==> src/rtl/legv8_pipe_pkg.sv <==
// Shared types and constants for the LEGv8 pipeline hazard sequencer.
package legv8_pipe_pkg;

   localparam int unsigned REG_W        = 5;
   localparam int unsigned CNT_W        = 2;
   localparam int unsigned PERF_W       = 32;
   localparam int unsigned LU_STALL_MIN = 1;
   localparam int unsigned LU_STALL_MAX = 4;

   localparam logic [REG_W-1:0] XZR = REG_W'(31);

   typedef enum logic [1:0] {
      RUN      = 2'd0,
      LU_STALL = 2'd1,
      MEM_WAIT = 2'd2
   } hz_state_e;

   // Pipeline-register control bundle driven every cycle
   typedef struct packed {
      logic pc_write;
      logic ifid_write;
      logic ifid_flush;
      logic idex_bubble;
      logic idex_hold;
      logic exmem_flush;
      logic exmem_hold;
      logic memwb_bubble;
   } pipe_ctrl_t;

   // Normal flow: PC and IF/ID advance, nothing else asserted
   function automatic pipe_ctrl_t ctrl_default();
      pipe_ctrl_t c;
      c            = '0;
      c.pc_write   = 1'b1;
      c.ifid_write = 1'b1;
      return c;
   endfunction

   // Taken branch: squash the three younger instructions, PC takes the target
   function automatic pipe_ctrl_t ctrl_flush();
      pipe_ctrl_t c;
      c             = ctrl_default();
      c.ifid_flush  = 1'b1;
      c.idex_bubble = 1'b1;
      c.exmem_flush = 1'b1;
      return c;
   endfunction

   // Load-use: hold PC and IF/ID, inject a bubble into ID/EX
   function automatic pipe_ctrl_t ctrl_stall();
      pipe_ctrl_t c;
      c             = '0;
      c.idex_bubble = 1'b1;
      return c;
   endfunction

   // Memory wait: freeze everything upstream of MEM, bubble into WB
   function automatic pipe_ctrl_t ctrl_freeze();
      pipe_ctrl_t c;
      c              = '0;
      c.idex_hold    = 1'b1;
      c.exmem_hold   = 1'b1;
      c.memwb_bubble = 1'b1;
      return c;
   endfunction

   // Values presented while reset is asserted
   function automatic pipe_ctrl_t ctrl_reset();
      pipe_ctrl_t c;
      c              = '0;
      c.ifid_flush   = 1'b1;
      c.idex_bubble  = 1'b1;
      c.exmem_flush  = 1'b1;
      c.memwb_bubble = 1'b1;
      return c;
   endfunction

endpackage

==> src/rtl/pipeline_hazard_ctrl_if.sv <==
// Hazard-controller signal bundle. Optional perf counters: PIPE_PERF_CNT_EN.
interface pipeline_hazard_ctrl_if;
   import legv8_pipe_pkg::*;

   logic [REG_W-1:0] ifid_rn;
   logic [REG_W-1:0] ifid_src2;
   logic             ifid_src2_valid;
   logic             idex_memread;
   logic [REG_W-1:0] idex_rd;
   logic             mem_branch_taken;
   logic             mem_busy;

   logic             pc_write;
   logic             ifid_write;
   logic             ifid_flush;
   logic             idex_bubble;
   logic             idex_hold;
   logic             exmem_flush;
   logic             exmem_hold;
   logic             memwb_bubble;
   logic [1:0]       state;
`ifdef PIPE_PERF_CNT_EN
   logic [PERF_W-1:0] stall_cycles;
   logic [PERF_W-1:0] flush_events;
   logic [PERF_W-1:0] wait_cycles;
`endif

   modport master (
      output ifid_rn, ifid_src2, ifid_src2_valid, idex_memread, idex_rd,
             mem_branch_taken, mem_busy,
      input  pc_write, ifid_write, ifid_flush, idex_bubble, idex_hold,
             exmem_flush, exmem_hold, memwb_bubble, state
`ifdef PIPE_PERF_CNT_EN
      , input stall_cycles, flush_events, wait_cycles
`endif
   );

   modport slave (
      input  ifid_rn, ifid_src2, ifid_src2_valid, idex_memread, idex_rd,
             mem_branch_taken, mem_busy,
      output pc_write, ifid_write, ifid_flush, idex_bubble, idex_hold,
             exmem_flush, exmem_hold, memwb_bubble, state
`ifdef PIPE_PERF_CNT_EN
      , output stall_cycles, flush_events, wait_cycles
`endif
   );

endinterface

==> src/rtl/legv8_load_use_detect.sv <==
// Combinational load-use hazard detector between ID/EX load and IF/ID sources.
module legv8_load_use_detect
   import legv8_pipe_pkg::*;
(
   input  logic [REG_W-1:0] ifid_rn_i,
   input  logic [REG_W-1:0] ifid_src2_i,
   input  logic             ifid_src2_valid_i,
   input  logic             idex_memread_i,
   input  logic [REG_W-1:0] idex_rd_i,
   output logic             hz_c_o
);

   // A load into XZR never produces a value, so it cannot cause a hazard
   always_comb begin
      hz_c_o = idex_memread_i && (idex_rd_i != XZR) &&
               ((idex_rd_i == ifid_rn_i) ||
                (ifid_src2_valid_i && (idex_rd_i == ifid_src2_i)));
   end

endmodule

==> src/rtl/pipeline_hazard_ctrl.sv <==
// Stall/flush sequencer for the five-stage LEGv8 pipeline.
// Optional perf counters enabled by defining PIPE_PERF_CNT_EN.
module pipeline_hazard_ctrl
   import legv8_pipe_pkg::*;
#(
   parameter int unsigned LU_STALL_CYCLES = 1
) (
   input  logic                  clock,
   input  logic                  reset,
   pipeline_hazard_ctrl_if.slave hc
);

   // Out-of-range stall lengths are clamped into the supported window
   localparam int unsigned LU_N =
      (LU_STALL_CYCLES < LU_STALL_MIN) ? LU_STALL_MIN :
      (LU_STALL_CYCLES > LU_STALL_MAX) ? LU_STALL_MAX : LU_STALL_CYCLES;
   localparam logic [CNT_W-1:0] CNT_LOAD = CNT_W'(LU_N - 1);

   hz_state_e        state_q, state_d;
   hz_state_e        ret_q, ret_d;
   hz_state_e        eff_state;
   logic [CNT_W-1:0] cnt_q, cnt_d;
   logic             hz_c;
   pipe_ctrl_t       ctrl_c;
   pipe_ctrl_t       out_c;

   legv8_load_use_detect u_lud (
      .ifid_rn_i         (hc.ifid_rn),
      .ifid_src2_i       (hc.ifid_src2),
      .ifid_src2_valid_i (hc.ifid_src2_valid),
      .idex_memread_i    (hc.idex_memread),
      .idex_rd_i         (hc.idex_rd),
      .hz_c_o            (hz_c)
   );

   // State, remaining-stall count and post-wait return state
   always_ff @(posedge clock or posedge reset) begin
      if (reset) begin
         state_q <= RUN;
         cnt_q   <= '0;
         ret_q   <= RUN;
      end else begin
         state_q <= state_d;
         cnt_q   <= cnt_d;
         ret_q   <= ret_d;
      end
   end

   // Next state and control decode; a finished memory wait behaves as its return state
   always_comb begin
      state_d   = state_q;
      cnt_d     = cnt_q;
      ret_d     = ret_q;
      ctrl_c    = ctrl_default();
      eff_state = (state_q == MEM_WAIT) ? ret_q : state_q;

      if (hc.mem_branch_taken) begin
         ctrl_c  = ctrl_flush();
         state_d = RUN;
         cnt_d   = '0;
         ret_d   = RUN;
      end else if (hc.mem_busy) begin
         ctrl_c  = ctrl_freeze();
         state_d = MEM_WAIT;
         if (state_q != MEM_WAIT) begin
            ret_d = (state_q == LU_STALL) ? LU_STALL : RUN;
         end
      end else begin
         case (eff_state)
            RUN: begin
               state_d = RUN;
               if (hz_c) begin
                  ctrl_c = ctrl_stall();
                  if (LU_N > 1) begin
                     cnt_d   = CNT_LOAD;
                     state_d = LU_STALL;
                  end
               end
            end
            LU_STALL: begin
               ctrl_c  = ctrl_stall();
               cnt_d   = cnt_q - CNT_W'(1);
               state_d = (cnt_d == '0) ? RUN : LU_STALL;
            end
            default: begin
               state_d = RUN;
               cnt_d   = '0;
               ret_d   = RUN;
            end
         endcase
      end
   end

   // Reset overrides the decoded controls immediately
   assign out_c = reset ? ctrl_reset() : ctrl_c;

   assign hc.pc_write     = out_c.pc_write;
   assign hc.ifid_write   = out_c.ifid_write;
   assign hc.ifid_flush   = out_c.ifid_flush;
   assign hc.idex_bubble  = out_c.idex_bubble;
   assign hc.idex_hold    = out_c.idex_hold;
   assign hc.exmem_flush  = out_c.exmem_flush;
   assign hc.exmem_hold   = out_c.exmem_hold;
   assign hc.memwb_bubble = out_c.memwb_bubble;
   assign hc.state        = state_q;

`ifdef PIPE_PERF_CNT_EN
   localparam logic [PERF_W-1:0] PERF_MAX = {PERF_W{1'b1}};

   logic [PERF_W-1:0] stall_cycles_q, flush_events_q, wait_cycles_q;
   logic              is_stall_c, is_flush_c, is_freeze_c;

   assign is_flush_c  = ctrl_c.ifid_flush;
   assign is_freeze_c = ctrl_c.idex_hold;
   assign is_stall_c  = ctrl_c.idex_bubble & ~ctrl_c.ifid_flush;

   // Saturating per-action cycle counters
   always_ff @(posedge clock or posedge reset) begin
      if (reset) begin
         stall_cycles_q <= '0;
         flush_events_q <= '0;
         wait_cycles_q  <= '0;
      end else begin
         if (is_stall_c && (stall_cycles_q != PERF_MAX)) begin
            stall_cycles_q <= stall_cycles_q + PERF_W'(1);
         end
         if (is_flush_c && (flush_events_q != PERF_MAX)) begin
            flush_events_q <= flush_events_q + PERF_W'(1);
         end
         if (is_freeze_c && (wait_cycles_q != PERF_MAX)) begin
            wait_cycles_q <= wait_cycles_q + PERF_W'(1);
         end
      end
   end

   assign hc.stall_cycles = stall_cycles_q;
   assign hc.flush_events = flush_events_q;
   assign hc.wait_cycles  = wait_cycles_q;
`endif

endmodule

==> src/flat_wrapper.sv <==
// flat-port wrapper written by rule: the top's interface ports become plain ports
module pipeline_hazard_ctrl_flat import legv8_pipe_pkg::*;
#(
   parameter int unsigned LU_STALL_CYCLES = 1
)
  (clock, reset, hc_ifid_rn, hc_ifid_src2, hc_ifid_src2_valid, hc_idex_memread, hc_idex_rd, hc_mem_branch_taken, hc_mem_busy, hc_pc_write, hc_ifid_write, hc_ifid_flush, hc_idex_bubble, hc_idex_hold, hc_exmem_flush, hc_exmem_hold, hc_memwb_bubble, hc_state);
  pipeline_hazard_ctrl_if hc_i ();
  input  logic clock;
  input  logic reset;
  input wire logic [$bits(hc_i.ifid_rn)-1:0] hc_ifid_rn;
  input wire logic [$bits(hc_i.ifid_src2)-1:0] hc_ifid_src2;
  input wire logic [$bits(hc_i.ifid_src2_valid)-1:0] hc_ifid_src2_valid;
  input wire logic [$bits(hc_i.idex_memread)-1:0] hc_idex_memread;
  input wire logic [$bits(hc_i.idex_rd)-1:0] hc_idex_rd;
  input wire logic [$bits(hc_i.mem_branch_taken)-1:0] hc_mem_branch_taken;
  input wire logic [$bits(hc_i.mem_busy)-1:0] hc_mem_busy;
  output wire logic [$bits(hc_i.pc_write)-1:0] hc_pc_write;
  output wire logic [$bits(hc_i.ifid_write)-1:0] hc_ifid_write;
  output wire logic [$bits(hc_i.ifid_flush)-1:0] hc_ifid_flush;
  output wire logic [$bits(hc_i.idex_bubble)-1:0] hc_idex_bubble;
  output wire logic [$bits(hc_i.idex_hold)-1:0] hc_idex_hold;
  output wire logic [$bits(hc_i.exmem_flush)-1:0] hc_exmem_flush;
  output wire logic [$bits(hc_i.exmem_hold)-1:0] hc_exmem_hold;
  output wire logic [$bits(hc_i.memwb_bubble)-1:0] hc_memwb_bubble;
  output wire logic [$bits(hc_i.state)-1:0] hc_state;
  assign hc_i.ifid_rn = hc_ifid_rn;
  assign hc_i.ifid_src2 = hc_ifid_src2;
  assign hc_i.ifid_src2_valid = hc_ifid_src2_valid;
  assign hc_i.idex_memread = hc_idex_memread;
  assign hc_i.idex_rd = hc_idex_rd;
  assign hc_i.mem_branch_taken = hc_mem_branch_taken;
  assign hc_i.mem_busy = hc_mem_busy;
  assign hc_pc_write = hc_i.pc_write;
  assign hc_ifid_write = hc_i.ifid_write;
  assign hc_ifid_flush = hc_i.ifid_flush;
  assign hc_idex_bubble = hc_i.idex_bubble;
  assign hc_idex_hold = hc_i.idex_hold;
  assign hc_exmem_flush = hc_i.exmem_flush;
  assign hc_exmem_hold = hc_i.exmem_hold;
  assign hc_memwb_bubble = hc_i.memwb_bubble;
  assign hc_state = hc_i.state;
  pipeline_hazard_ctrl #(.LU_STALL_CYCLES(LU_STALL_CYCLES)) u_core (.clock(clock), .reset(reset), .hc(hc_i));
endmodule
==> config.mk <==
export PLATFORM = asap7
export DESIGN_NAME = pipeline_hazard_ctrl_flat
export DESIGN_NICKNAME = d
export VERILOG_FILES = /design/src/rtl/legv8_pipe_pkg.sv /design/src/rtl/pipeline_hazard_ctrl_if.sv /design/src/rtl/legv8_load_use_detect.sv /design/src/rtl/pipeline_hazard_ctrl.sv /design/src/flat_wrapper.sv
export SDC_FILE = /design/constraint.sdc
export NUM_CORES = 1
export LEC_CHECK = 0
export BUFFER_PORTS_ARGS = -buffer_cell BUFx2_ASAP7_75t_R
export CAP_MARGIN = 10
export CORE_AREA = 1.5 1.5 5.8 6
export CORNER = TC
export CTS_BUF_LIST = BUFx4_ASAP7_75t_R
export DETAILED_ROUTE_END_ITERATION = 12
export DIE_AREA = 0 0 7.3 7.5
export HOLD_SLACK_MARGIN = 10.0
export PLACE_DENSITY = 0.78
export SLEW_MARGIN = 10
export SYNTH_ARGS = -nofsm -noshare
export SYNTH_HDL_FRONTEND = slang
export SYNTH_SLANG_ARGS = --single-unit
==> constraint.sdc <==
# times in ps, capacitances in fF
create_clock -name clock -period 210 [get_ports clock]
set_clock_uncertainty 5 [all_clocks]
set_input_delay 42 -clock clock [delete_from_list [all_inputs] [get_ports clock]]
set_output_delay 42 -clock clock [all_outputs]
set_load 2 [all_outputs]
==> results of run 1 <==
## critical path, stage by stage, from the launching register on
cell,delay (ps)
DFFASRHQNx1,67
OA21x2,37
AND3x1,18
AO221x2,34
BUFx6f,18
## layer usage
layer	GRT usage (%)	part of all wire, %
M2	6.14	27
M3	9.28	51
M4	2.06	9.3
M5	2.80	11
M6	0	0
M7	0	0
## worst paths after layout
path                                               from                      endpoint  slack [ps]  cells after the start
max in group asynchronous                         reset   u_core.cnt_q[1]$_DFFE_PP0P_         169                      3
hold / removal                                    reset   u_core.cnt_q[0]$_DFFE_PP0P_          20                      3
setup / recovery           u_core.hc.state[0]$_DFF_PP0_                hc_idex_bubble         -57                      4
min in group clock                          hc_mem_busy  u_core.hc.state[0]$_DFF_PP0_          24                      3
hold reg to reg             u_core.cnt_q[1]$_DFFE_PP0P_   u_core.cnt_q[1]$_DFFE_PP0P_          72                      2
setup reg to reg           u_core.hc.state[1]$_DFF_PP0_   u_core.ret_q[0]$_DFFE_PP0P_          15                      6
## stage by stage
stage | utilization, % | power [uW] | instances | hold slack [ps] | worst slack (ps)
6_report | 64.4 | 97.1 | 135 | 20.1 | -56.6
3_5_place_dp | 59.3 | 50.4 | 127 | 49.3 | -35.0
5_1_grt | 64.4 | 101 | 135 | 20.7 | -61.7
2_1_floorplan | - | 35.4 | 60 | 26.5 | -20.6
3_3_place_gp | 59.3 | 49.9 | 127 | 48.8 | -33.5
4_1_cts | 63.1 | 96.6 | 133 | 20.1 | -57.0
## logic make-up after synthesis
family | Yosys count
XOR/XNOR | 10
other | 1
AO/OA/AOI/OAI | 13
AND/OR/NAND/NOR | 15
flip-flops | 5
buffers and inverters | 12
## power breakdown
| part | internal (uW) | total [uW] | switching (uW) |
|---|---|---|---|
| Combinational | 21.3 | 36.2 | 14.9 |
| Clock | 33.7 | 44.2 | 10.5 |
| Sequential | 16.4 | 16.7 | 0.274 |
| Total | 71.3 | 97.1 | 25.7 |
## placed cells by master (no fill, tap or decap)
master,netlist,final
BUFx3,0,14
AO21x1,4,4
NOR2x1,3,3
OA21x2,2,2
XNOR2x2,5,5
AND5x1,2,2
TIEHIx1,1,5
AND2x2,5,5
AND3x1,3,3
OA211x2,1,1
BUFx4,0,4
DFFASRHQNx1,5,5
AOI21x1,1,1
AND4x1,1,1
AO221x2,1,1
AO32x1,1,1
INVx2,1,2
INVx1,7,6
BUFx2,4,27
AO21x2,1,1
AOI221x1,1,1
OAI21x1,1,1
BUFx6f,0,2
XNOR2x1,5,5
OR2x2,1,1
## state kept, by name (all words and copies together), names as in the netlist
register         count
u_core.cnt_q         2
u_core.hc.state      2
u_core.ret_q         1
## what timing repair did
| action | 4_1_cts | 5_1_grt |
|---|---|---|
| pin swaps | 1 | 1 |
| setup buffers | 1 | 2 |
| endpoints found under the setup margin | 4 | 4 |
| hold buffers | 1 | 0 |
| endpoints found under the hold margin | 5 | 0 |
| gates resized for setup | 6 | 1 |
## final cells by class
type | instances | area (um2) | share of cell area, %
multi-input combinational | 38 | 4.55 | 38.3
tap | 32 | 0.933 | 7.86
tie | 5 | 0.219 | 1.84
timing repair buffer | 43 | 3.48 | 29.4
clock buffer | 4 | 0.408 | 3.44
inverter | 8 | 0.379 | 3.19
sequential | 5 | 1.90 | 16.0
==> qor.yml, run 1 <==
routing:
  route.m3.wl_um: 94
  drtPass1Iterations: 2
  ant_nets: 0
  wl_m2_um: 50
  remaining_drc_errors: 0
  vias: 656
  post_drt_wl_per_cell_um: 1.36
  drtIter0Drc: 11
  wl_um: 183
  routed-wl-m4_um: 17
  via_per_inst: 4.86
yosys:
  ys_top_cells_by_area: "DFFASRHQNx1, XNOR2x1, XNOR2x2"
  synth_cell_types: 22
  seq_area_frac_synth_pct: 26.5
  synth_commonest_cells: "INVx1, AND2x2, DFFASRHQNx1, XNOR2x1, XNOR2x2"
  synth_xor_area_share_pct: 23.5
  syn-cell-area_um2: 7.14
  synthSimpleGateAreaFrac_pct: 19.4
  synthCells: 56
  yosysTopAreaCell: "DFFASRHQNx1"
  ys_ff_latch: 5
  ys.flop_type: "DFFASRHQNx1"
  synth_compound_area_share_pct: 20.8
  syn_avg_cell_area_um2: 0.128
  synth_top_area_share_pct: 26.5
  synthAdderAreaFrac_pct: 0
  ys_async_sr_fraction_pct: 100
  yosysWarnings: 1
  yosysMostFrequentCell: "INVx1"
  synth_comb_area_leader: "XOR/XNOR gates"
cts:
  clock_latency_ps: 44
  clockBufferDepth: 2
  cts_buffers: 3
  clkTransAtPathRegs_ps: 11
  root_buffer: "BUFx4"
  cts_num_sinks: 5
  cts_tree: "built"
  cts_htree_levels: 1
sta:
  fin_setup_tns_ps: -159
  fin_ws_ps: -56.6
  setup_viol: 3
  max_slew.worst_pin.slew_ps: 39.4
  min_period_over_period_pct: 127
  fmax_ghz: 3.75
  drv_slew: 0
  slew_headroom_pct: 87.7
  rsz0062_at_grt: "true"
  finalCriticalPeriod_ps: 267
  finalHoldViolCount: 0
floorplanning:
  fp.dieH_um: 7.50
  core_region_area_um2: 18.4
  die_w_um: 7.30
  ios: 31
  die-area_um2: 54.8
  initial_utilization_pct: 38.8
  num_rows: 16
layout:
  n_antenna_cell: 0
  fin_area_um2: 11.9
  area_growth_pct: 66.1
  drive_gt1_share_pct: 63.1
  fillers: 116
  layout.nets: 125
placement:
  hpwl_um: 170
  gp_congestion: 0.468
  dpl-instance-area_um2: 10.9
  io_buffer_count: 30
critical_path:
  cp-end-kind: "output port"
  cp-start-kind: "flop"
  required_ps: 163
  cp_max_fo: 5
  critPathKind: "flop to output port"
  cp.arrival_ps: 220
grt:
  grt_pass1_wl_um: 294
  grt_max_degree: 6
  grt.overflow.total: 0
  grt_pass1_vias: 687
  grt_use_total_pct: 4.18
hold_path:
  hold_path.class: "input pin to async pin"
pwr:
  ir_drop_uv: 2610
  p_per_area_mw_per_mm2: 8180
  power_leakage_uw: 0.00979
status:
  violations: "setup timing"
  outcome: "finished, violations left"
run:
  maxCapViolCount: 0
No activity file was read; power rests on OpenSTA's default activity.
==> run 2: changes to the inputs <==
--- a/config.mk
+++ b/config.mk
@@ -6,7 +6,6 @@
 export NUM_CORES = 1
 export LEC_CHECK = 0
 export BUFFER_PORTS_ARGS = -buffer_cell BUFx2_ASAP7_75t_R
-export CAP_MARGIN = 10
 export CORE_AREA = 1.5 1.5 5.8 6
 export CORNER = TC
 export CTS_BUF_LIST = BUFx4_ASAP7_75t_R
--- a/constraint.sdc
+++ b/constraint.sdc
@@ -3,4 +3,4 @@
 set_clock_uncertainty 5 [all_clocks]
 set_input_delay 42 -clock clock [delete_from_list [all_inputs] [get_ports clock]]
 set_output_delay 42 -clock clock [all_outputs]
-set_load 2 [all_outputs]
+set_load 1 [all_outputs]
==> qor.yml, run 2 (synthesis gave the netlist of run 1 again) <==
status:
  outcome: "finished, violations left"
  violations: "setup timing"
cts:
  clkTransAtPathRegs_ps: 11
  clockBufferDepth: 2
  cts_htree_levels: 1
  root_buffer: "BUFx4"
  cts_num_sinks: 5
  clock_latency_ps: 44
  cts_tree: "built"
  cts_buffers: 3
routing:
  ant_nets: 0
  highest_layer: "M5"
  drtPass1Iterations: 2
  routed-wl-m4_um: 11
  route.m3.wl_um: 93
  remaining_drc_errors: 0
  post_drt_wl_per_cell_um: 1.34
  drtIter0Drc: 4
  wl_um: 180
  via_per_inst: 5.03
  vias: 674
  wl_m2_um: 52
layout:
  final_common_cell: "BUFx2"
  n_antenna_cell: 0
  layout.nets: 124
  final_cell_mix: "BUFx2, BUFx3, INVx1"
  drive_gt1_share_pct: 62.7
  fillers: 100
  layoutNonFillerInstCount: 134
  fin_util_pct: 63.3
  area_growth_pct: 63.3
critical_path:
  cp.arrival_ps: 216
  cp-start-kind: "flop"
  cp_max_fo: 4
  required_ps: 163
  cp-end-kind: "output port"
  rr_startpoint: "u_core.hc.state[0]$_DFF_PP0_"
  critPathKind: "flop to output port"
  crit_path_start: "u_core.hc.state[1]$_DFF_PP0_"
sta:
  finalHoldViolCount: 0
  finalCriticalPeriod_ps: 263
  fin_setup_tns_ps: -146
  fin_ws_ps: -52.6
  max_slew.worst_pin.slew_ps: 40.7
  setup_viol: 3
  fmax_ghz: 3.81
  slew_headroom_pct: 87.3
  rsz0062_at_grt: "true"
  min_period_over_period_pct: 125
  drv_slew: 0
placement:
  gp_congestion: 0.485
  hpwl_um: 167
  dp.cells: 127
  io_buffer_count: 30
grt:
  grt_pass1_vias: 707
  grt_pass1_wl_um: 292
  grt_max_degree: 6
  grt.overflow.total: 0
  grt_use_total_pct: 4.20
pwr:
  ir_drop_uv: 2090
  p_per_area_mw_per_mm2: 8120
  pwr-share-seq_pct: 17.6
  pwr-share-clk_pct: 46.4
  p_int_uw: 70.4
  power.net_switching_uw: 24.4
  power_leakage_uw: 0.00940
  p_comb_share_pct: 36.0
  switching_share_pct: 25.7
floorplanning:
  fp.dieH_um: 7.50
  die_w_um: 7.30
  die-area_um2: 54.8
  initial_utilization_pct: 38.8
  ios: 31
  num_rows: 16
  core_region_area_um2: 18.4
hold_path:
  hold_path.class: "input pin to async pin"
run:
  maxCapViolCount: 0
[run 2: changes by cell type in the layout (fill, tap and decap cells not counted)]
cell / delta
BUFx3: +1
BUFx6f: -2
[run 2: final cells by class]
| class | instances | area [um2] | area share (%) |
|---|---|---|---|
| Clock buffer | 4 | 0.408 | 3.50 |
| Inverter | 8 | 0.379 | 3.25 |
| Multi-Input combinational cell | 38 | 4.55 | 39.0 |
| Sequential cell | 5 | 1.90 | 16.3 |
| Tap cell | 32 | 0.933 | 8.00 |
| Tie cell | 5 | 0.219 | 1.88 |
| Timing Repair Buffer | 42 | 3.28 | 28.1 |
[run 2: critical path, stage by stage, from the launching register on]
cell         delay [ps]
DFFASRHQNx1          67
OA21x2               35
AND3x1               18
AO221x2              32
BUFx3                19
[run 2: power groups by stage]
stage	clock network (uW)	registers [uW]	logic (uW)
final	44.0	16.7	34.1
after CTS	44.4	16.7	34.0
after global routing	46.8	16.7	35.5
after detailed placement	0	17.0	32.3
after floorplan	0	17.1	17.1
after global placement	0	17.0	31.7
[run 2: layer usage]
| layer | global-route usage [%] | up-vias |
|---|---|---|
| M4 | 1.82 | 22 |
| M7 | 0 | - |
| M3 | 8.66 | 37 |
| M1 | - | 265 |
| M6 | 0 | 0 |
| M5 | 3.40 | 0 |
| M2 | 6.63 | 350 |
[run 2: timing repair]
action / 4_1_cts / 5_1_grt
gates resized for setup: 3 / 2
hold buffers: 1 / 0
pin swaps: 3 / 0
endpoints found under the setup margin: 4 / 4
setup buffers: 2 / 0
endpoints found under the hold margin: 5 / 0
[run 2: through the flow]
stage                     area [um2]  hold slack [ps]  total power [uW]  setup slack, ps
after floorplan                 7.33             26.5              34.2            -10.2
after global placement          10.9             48.8              48.7            -31.2
after detailed placement        10.9             49.2              49.3            -32.0
after CTS                       11.6             20.0              95.0            -51.9
after global routing            11.7             21.7              99.0            -58.5
final                           11.7             20.5              94.8            -52.6
[run 2: worst paths after layout]
kind,end,slack (ps),depth (start not counted)
hold reg to reg,u_core.cnt_q[1]$_DFFE_PP0P_,71,2
min in group clock,u_core.hc.state[0]$_DFF_PP0_,25,3
setup / recovery,hc_idex_bubble,-53,4
max in group asynchronous,u_core.hc.state[0]$_DFF_PP0_,168,3
hold / removal,u_core.cnt_q[0]$_DFFE_PP0P_,21,3
setup reg to reg,u_core.cnt_q[0]$_DFFE_PP0P_,8,5
==> run 3: changes to the inputs <==
--- a/config.mk
+++ b/config.mk
@@ -5,14 +5,14 @@
 export SDC_FILE = /design/constraint.sdc
 export NUM_CORES = 1
 export LEC_CHECK = 0
-export BUFFER_PORTS_ARGS = -buffer_cell BUFx2_ASAP7_75t_R
-export CORE_AREA = 1.5 1.5 5.8 6
+export CORE_AREA = 1.5 1.5 5.6 5.8
 export CORNER = TC
 export CTS_BUF_LIST = BUFx4_ASAP7_75t_R
 export DETAILED_ROUTE_END_ITERATION = 12
-export DIE_AREA = 0 0 7.3 7.5
+export DIE_AREA = 0 0 7.1 7.3
+export DONT_BUFFER_PORTS = 1
 export HOLD_SLACK_MARGIN = 10.0
-export PLACE_DENSITY = 0.78
+export PLACE_DENSITY = 0.66
 export SLEW_MARGIN = 10
 export SYNTH_ARGS = -nofsm -noshare
 export SYNTH_HDL_FRONTEND = slang
==> qor.yml, run 3 (synthesis gave the netlist of run 1 again) <==
status:
  outcome: "finished, violations left"
  violations: "setup timing"
pwr:
  power.net_switching_uw: 20.0
  p_comb_share_pct: 24.6
  power_leakage_uw: 0.00633
  switching_share_pct: 24.3
  pwr-share-seq_pct: 20.2
  ir_drop_uv: 2920
  p_per_area_mw_per_mm2: 9060
  pwr-share-clk_pct: 55.2
  p_int_uw: 62.4
routing:
  post_drt_wl_per_cell_um: 1.50
  remaining_drc_errors: 0
  ant_nets: 0
  route.m3.wl_um: 58
  drtPass1Iterations: 2
  drtIter0Drc: 1
  via_per_inst: 5.31
  wl_m2_um: 47
  vias: 531
  routed-wl-m4_um: 30
  wl_um: 150
sta:
  fmax_ghz: 4.05
  slew_headroom_pct: 87.4
  finalCriticalPeriod_ps: 247
  fin_ws_ps: -37.2
  hold_ws_ps: 13.5
  max_slew.worst_pin.slew_ps: 40.3
  finalHoldViolCount: 0
  fin_setup_tns_ps: -98.6
  setup_viol: 3
  rsz0062_at_grt: "true"
  drv_slew: 0
  min_period_over_period_pct: 118
cts:
  clockBufferDepth: 2
  root_buffer: "BUFx4"
  cts_htree_levels: 1
  cts_num_sinks: 5
  cts_buffers: 3
  cts_resized: 0
  clock_latency_ps: 45
  cts_tree: "built"
  clkTransAtPathRegs_ps: 11
floorplanning:
  num_rows: 15
  initial_utilization_pct: 43.6
  fp.dieH_um: 7.30
  die_w_um: 7.10
  core_region_area_um2: 16.4
  ios: 31
  die-area_um2: 51.8
layout:
  drive_gt1_share_pct: 44.3
  area_growth_pct: 27.4
  layout.nets: 92
  n_antenna_cell: 0
  fin_area_um2: 9.10
  final_cell_mix: "INVx1, BUFx2"
  final_common_cell: "INVx1"
critical_path:
  cp_max_fo: 5
  required_ps: 163
  cp-start-kind: "flop"
  cp.arrival_ps: 200
  critPathKind: "flop to output port"
  cp-end-kind: "output port"
grt:
  grt_max_degree: 6
  grt_pass1_vias: 553
  grt_pass1_wl_um: 245
  grt_use_total_pct: 3.73
  grt.overflow.total: 0
placement:
  gp_congestion: 0.513
  io_buffer_count: 0
  dpl-instance-area_um2: 8.16
  hpwl_um: 131
hold_path:
  hold_path.class: "input pin to flop"
run:
  maxCapViolCount: 0
run 3: cell types whose count changed in the layout (fill, tap and decap cells not counted), sizes merged:
cell / previous run / this run
BUF: 46 / 14
run 3: final timing paths:
kind | from | to | slack (ps) | depth (start not counted)
setup / recovery | u_core.hc.state[1]$_DFF_PP0_ | hc_idex_bubble | -37 | 3
hold / removal | hc_mem_busy | u_core.ret_q[0]$_DFFE_PP0P_ | 14 | 2
setup reg to reg | u_core.hc.state[0]$_DFF_PP0_ | u_core.cnt_q[0]$_DFFE_PP0P_ | 9 | 5
hold reg to reg | u_core.cnt_q[1]$_DFFE_PP0P_ | u_core.cnt_q[1]$_DFFE_PP0P_ | 71 | 2
max in group asynchronous | reset | u_core.cnt_q[1]$_DFFE_PP0P_ | 160 | 4
min in group asynchronous | reset | u_core.ret_q[0]$_DFFE_PP0P_ | 24 | 4
run 3: critical path: stages (launching register included):
cell	delay (ps)
DFFASRHQNx1	66
OA21x2	36
AND3x1	18
AO221x2	34
run 3: through the flow:
step	setup WS [ps]	instances	power, uW	utilization (%)
2_1_floorplan	-10.2	60	34.2	-
3_5_place_dp	6.43	89	34.8	49.8
5_1_grt	-42.5	100	85.1	55.5
6_report	-37.2	100	82.4	55.5
4_1_cts	-37.9	100	82.5	55.5
3_3_place_gp	8.36	89	34.6	49.8
run 3: layer usage:
layer  share of wire, %  track usage (%)  vias up
M3                   39             6.31       50
M7                    0                0        -
M1                    -                -      199
M5                  8.7             2.63        0
M2                   31             6.56      271
M6                    0                0        0
M4                   20             3.16       11
run 3: cell type report:
cell class	count	area, um2
well taps	30	0.875
inverters	8	0.365
multi-input cells	38	4.55
flip-flops and latches	5	1.90
tie cells	5	0.219
clock buffers	4	0.408
fillers	99	7.30
repair buffers	10	0.787
run 3: repair_timing:
item                                    in CTS  in global routing
setup buffers                                1                  0
endpoints found under the hold margin        9                  0
pin swaps                                    1                  0
cloned                                       0                  0
endpoints found under the setup margin       3                  3
hold buffers                                 6                  0
run 3: power by group through the flow:
stage	combinational, uW	sequential (uW)	clock, uW
2_1_floorplan	17.1	17.1	0
3_3_place_gp	17.7	17.0	0
6_report	20.3	16.7	45.5
4_1_cts	20.4	16.7	45.5
5_1_grt	21.3	16.7	47.1
3_5_place_dp	17.8	17.0	0
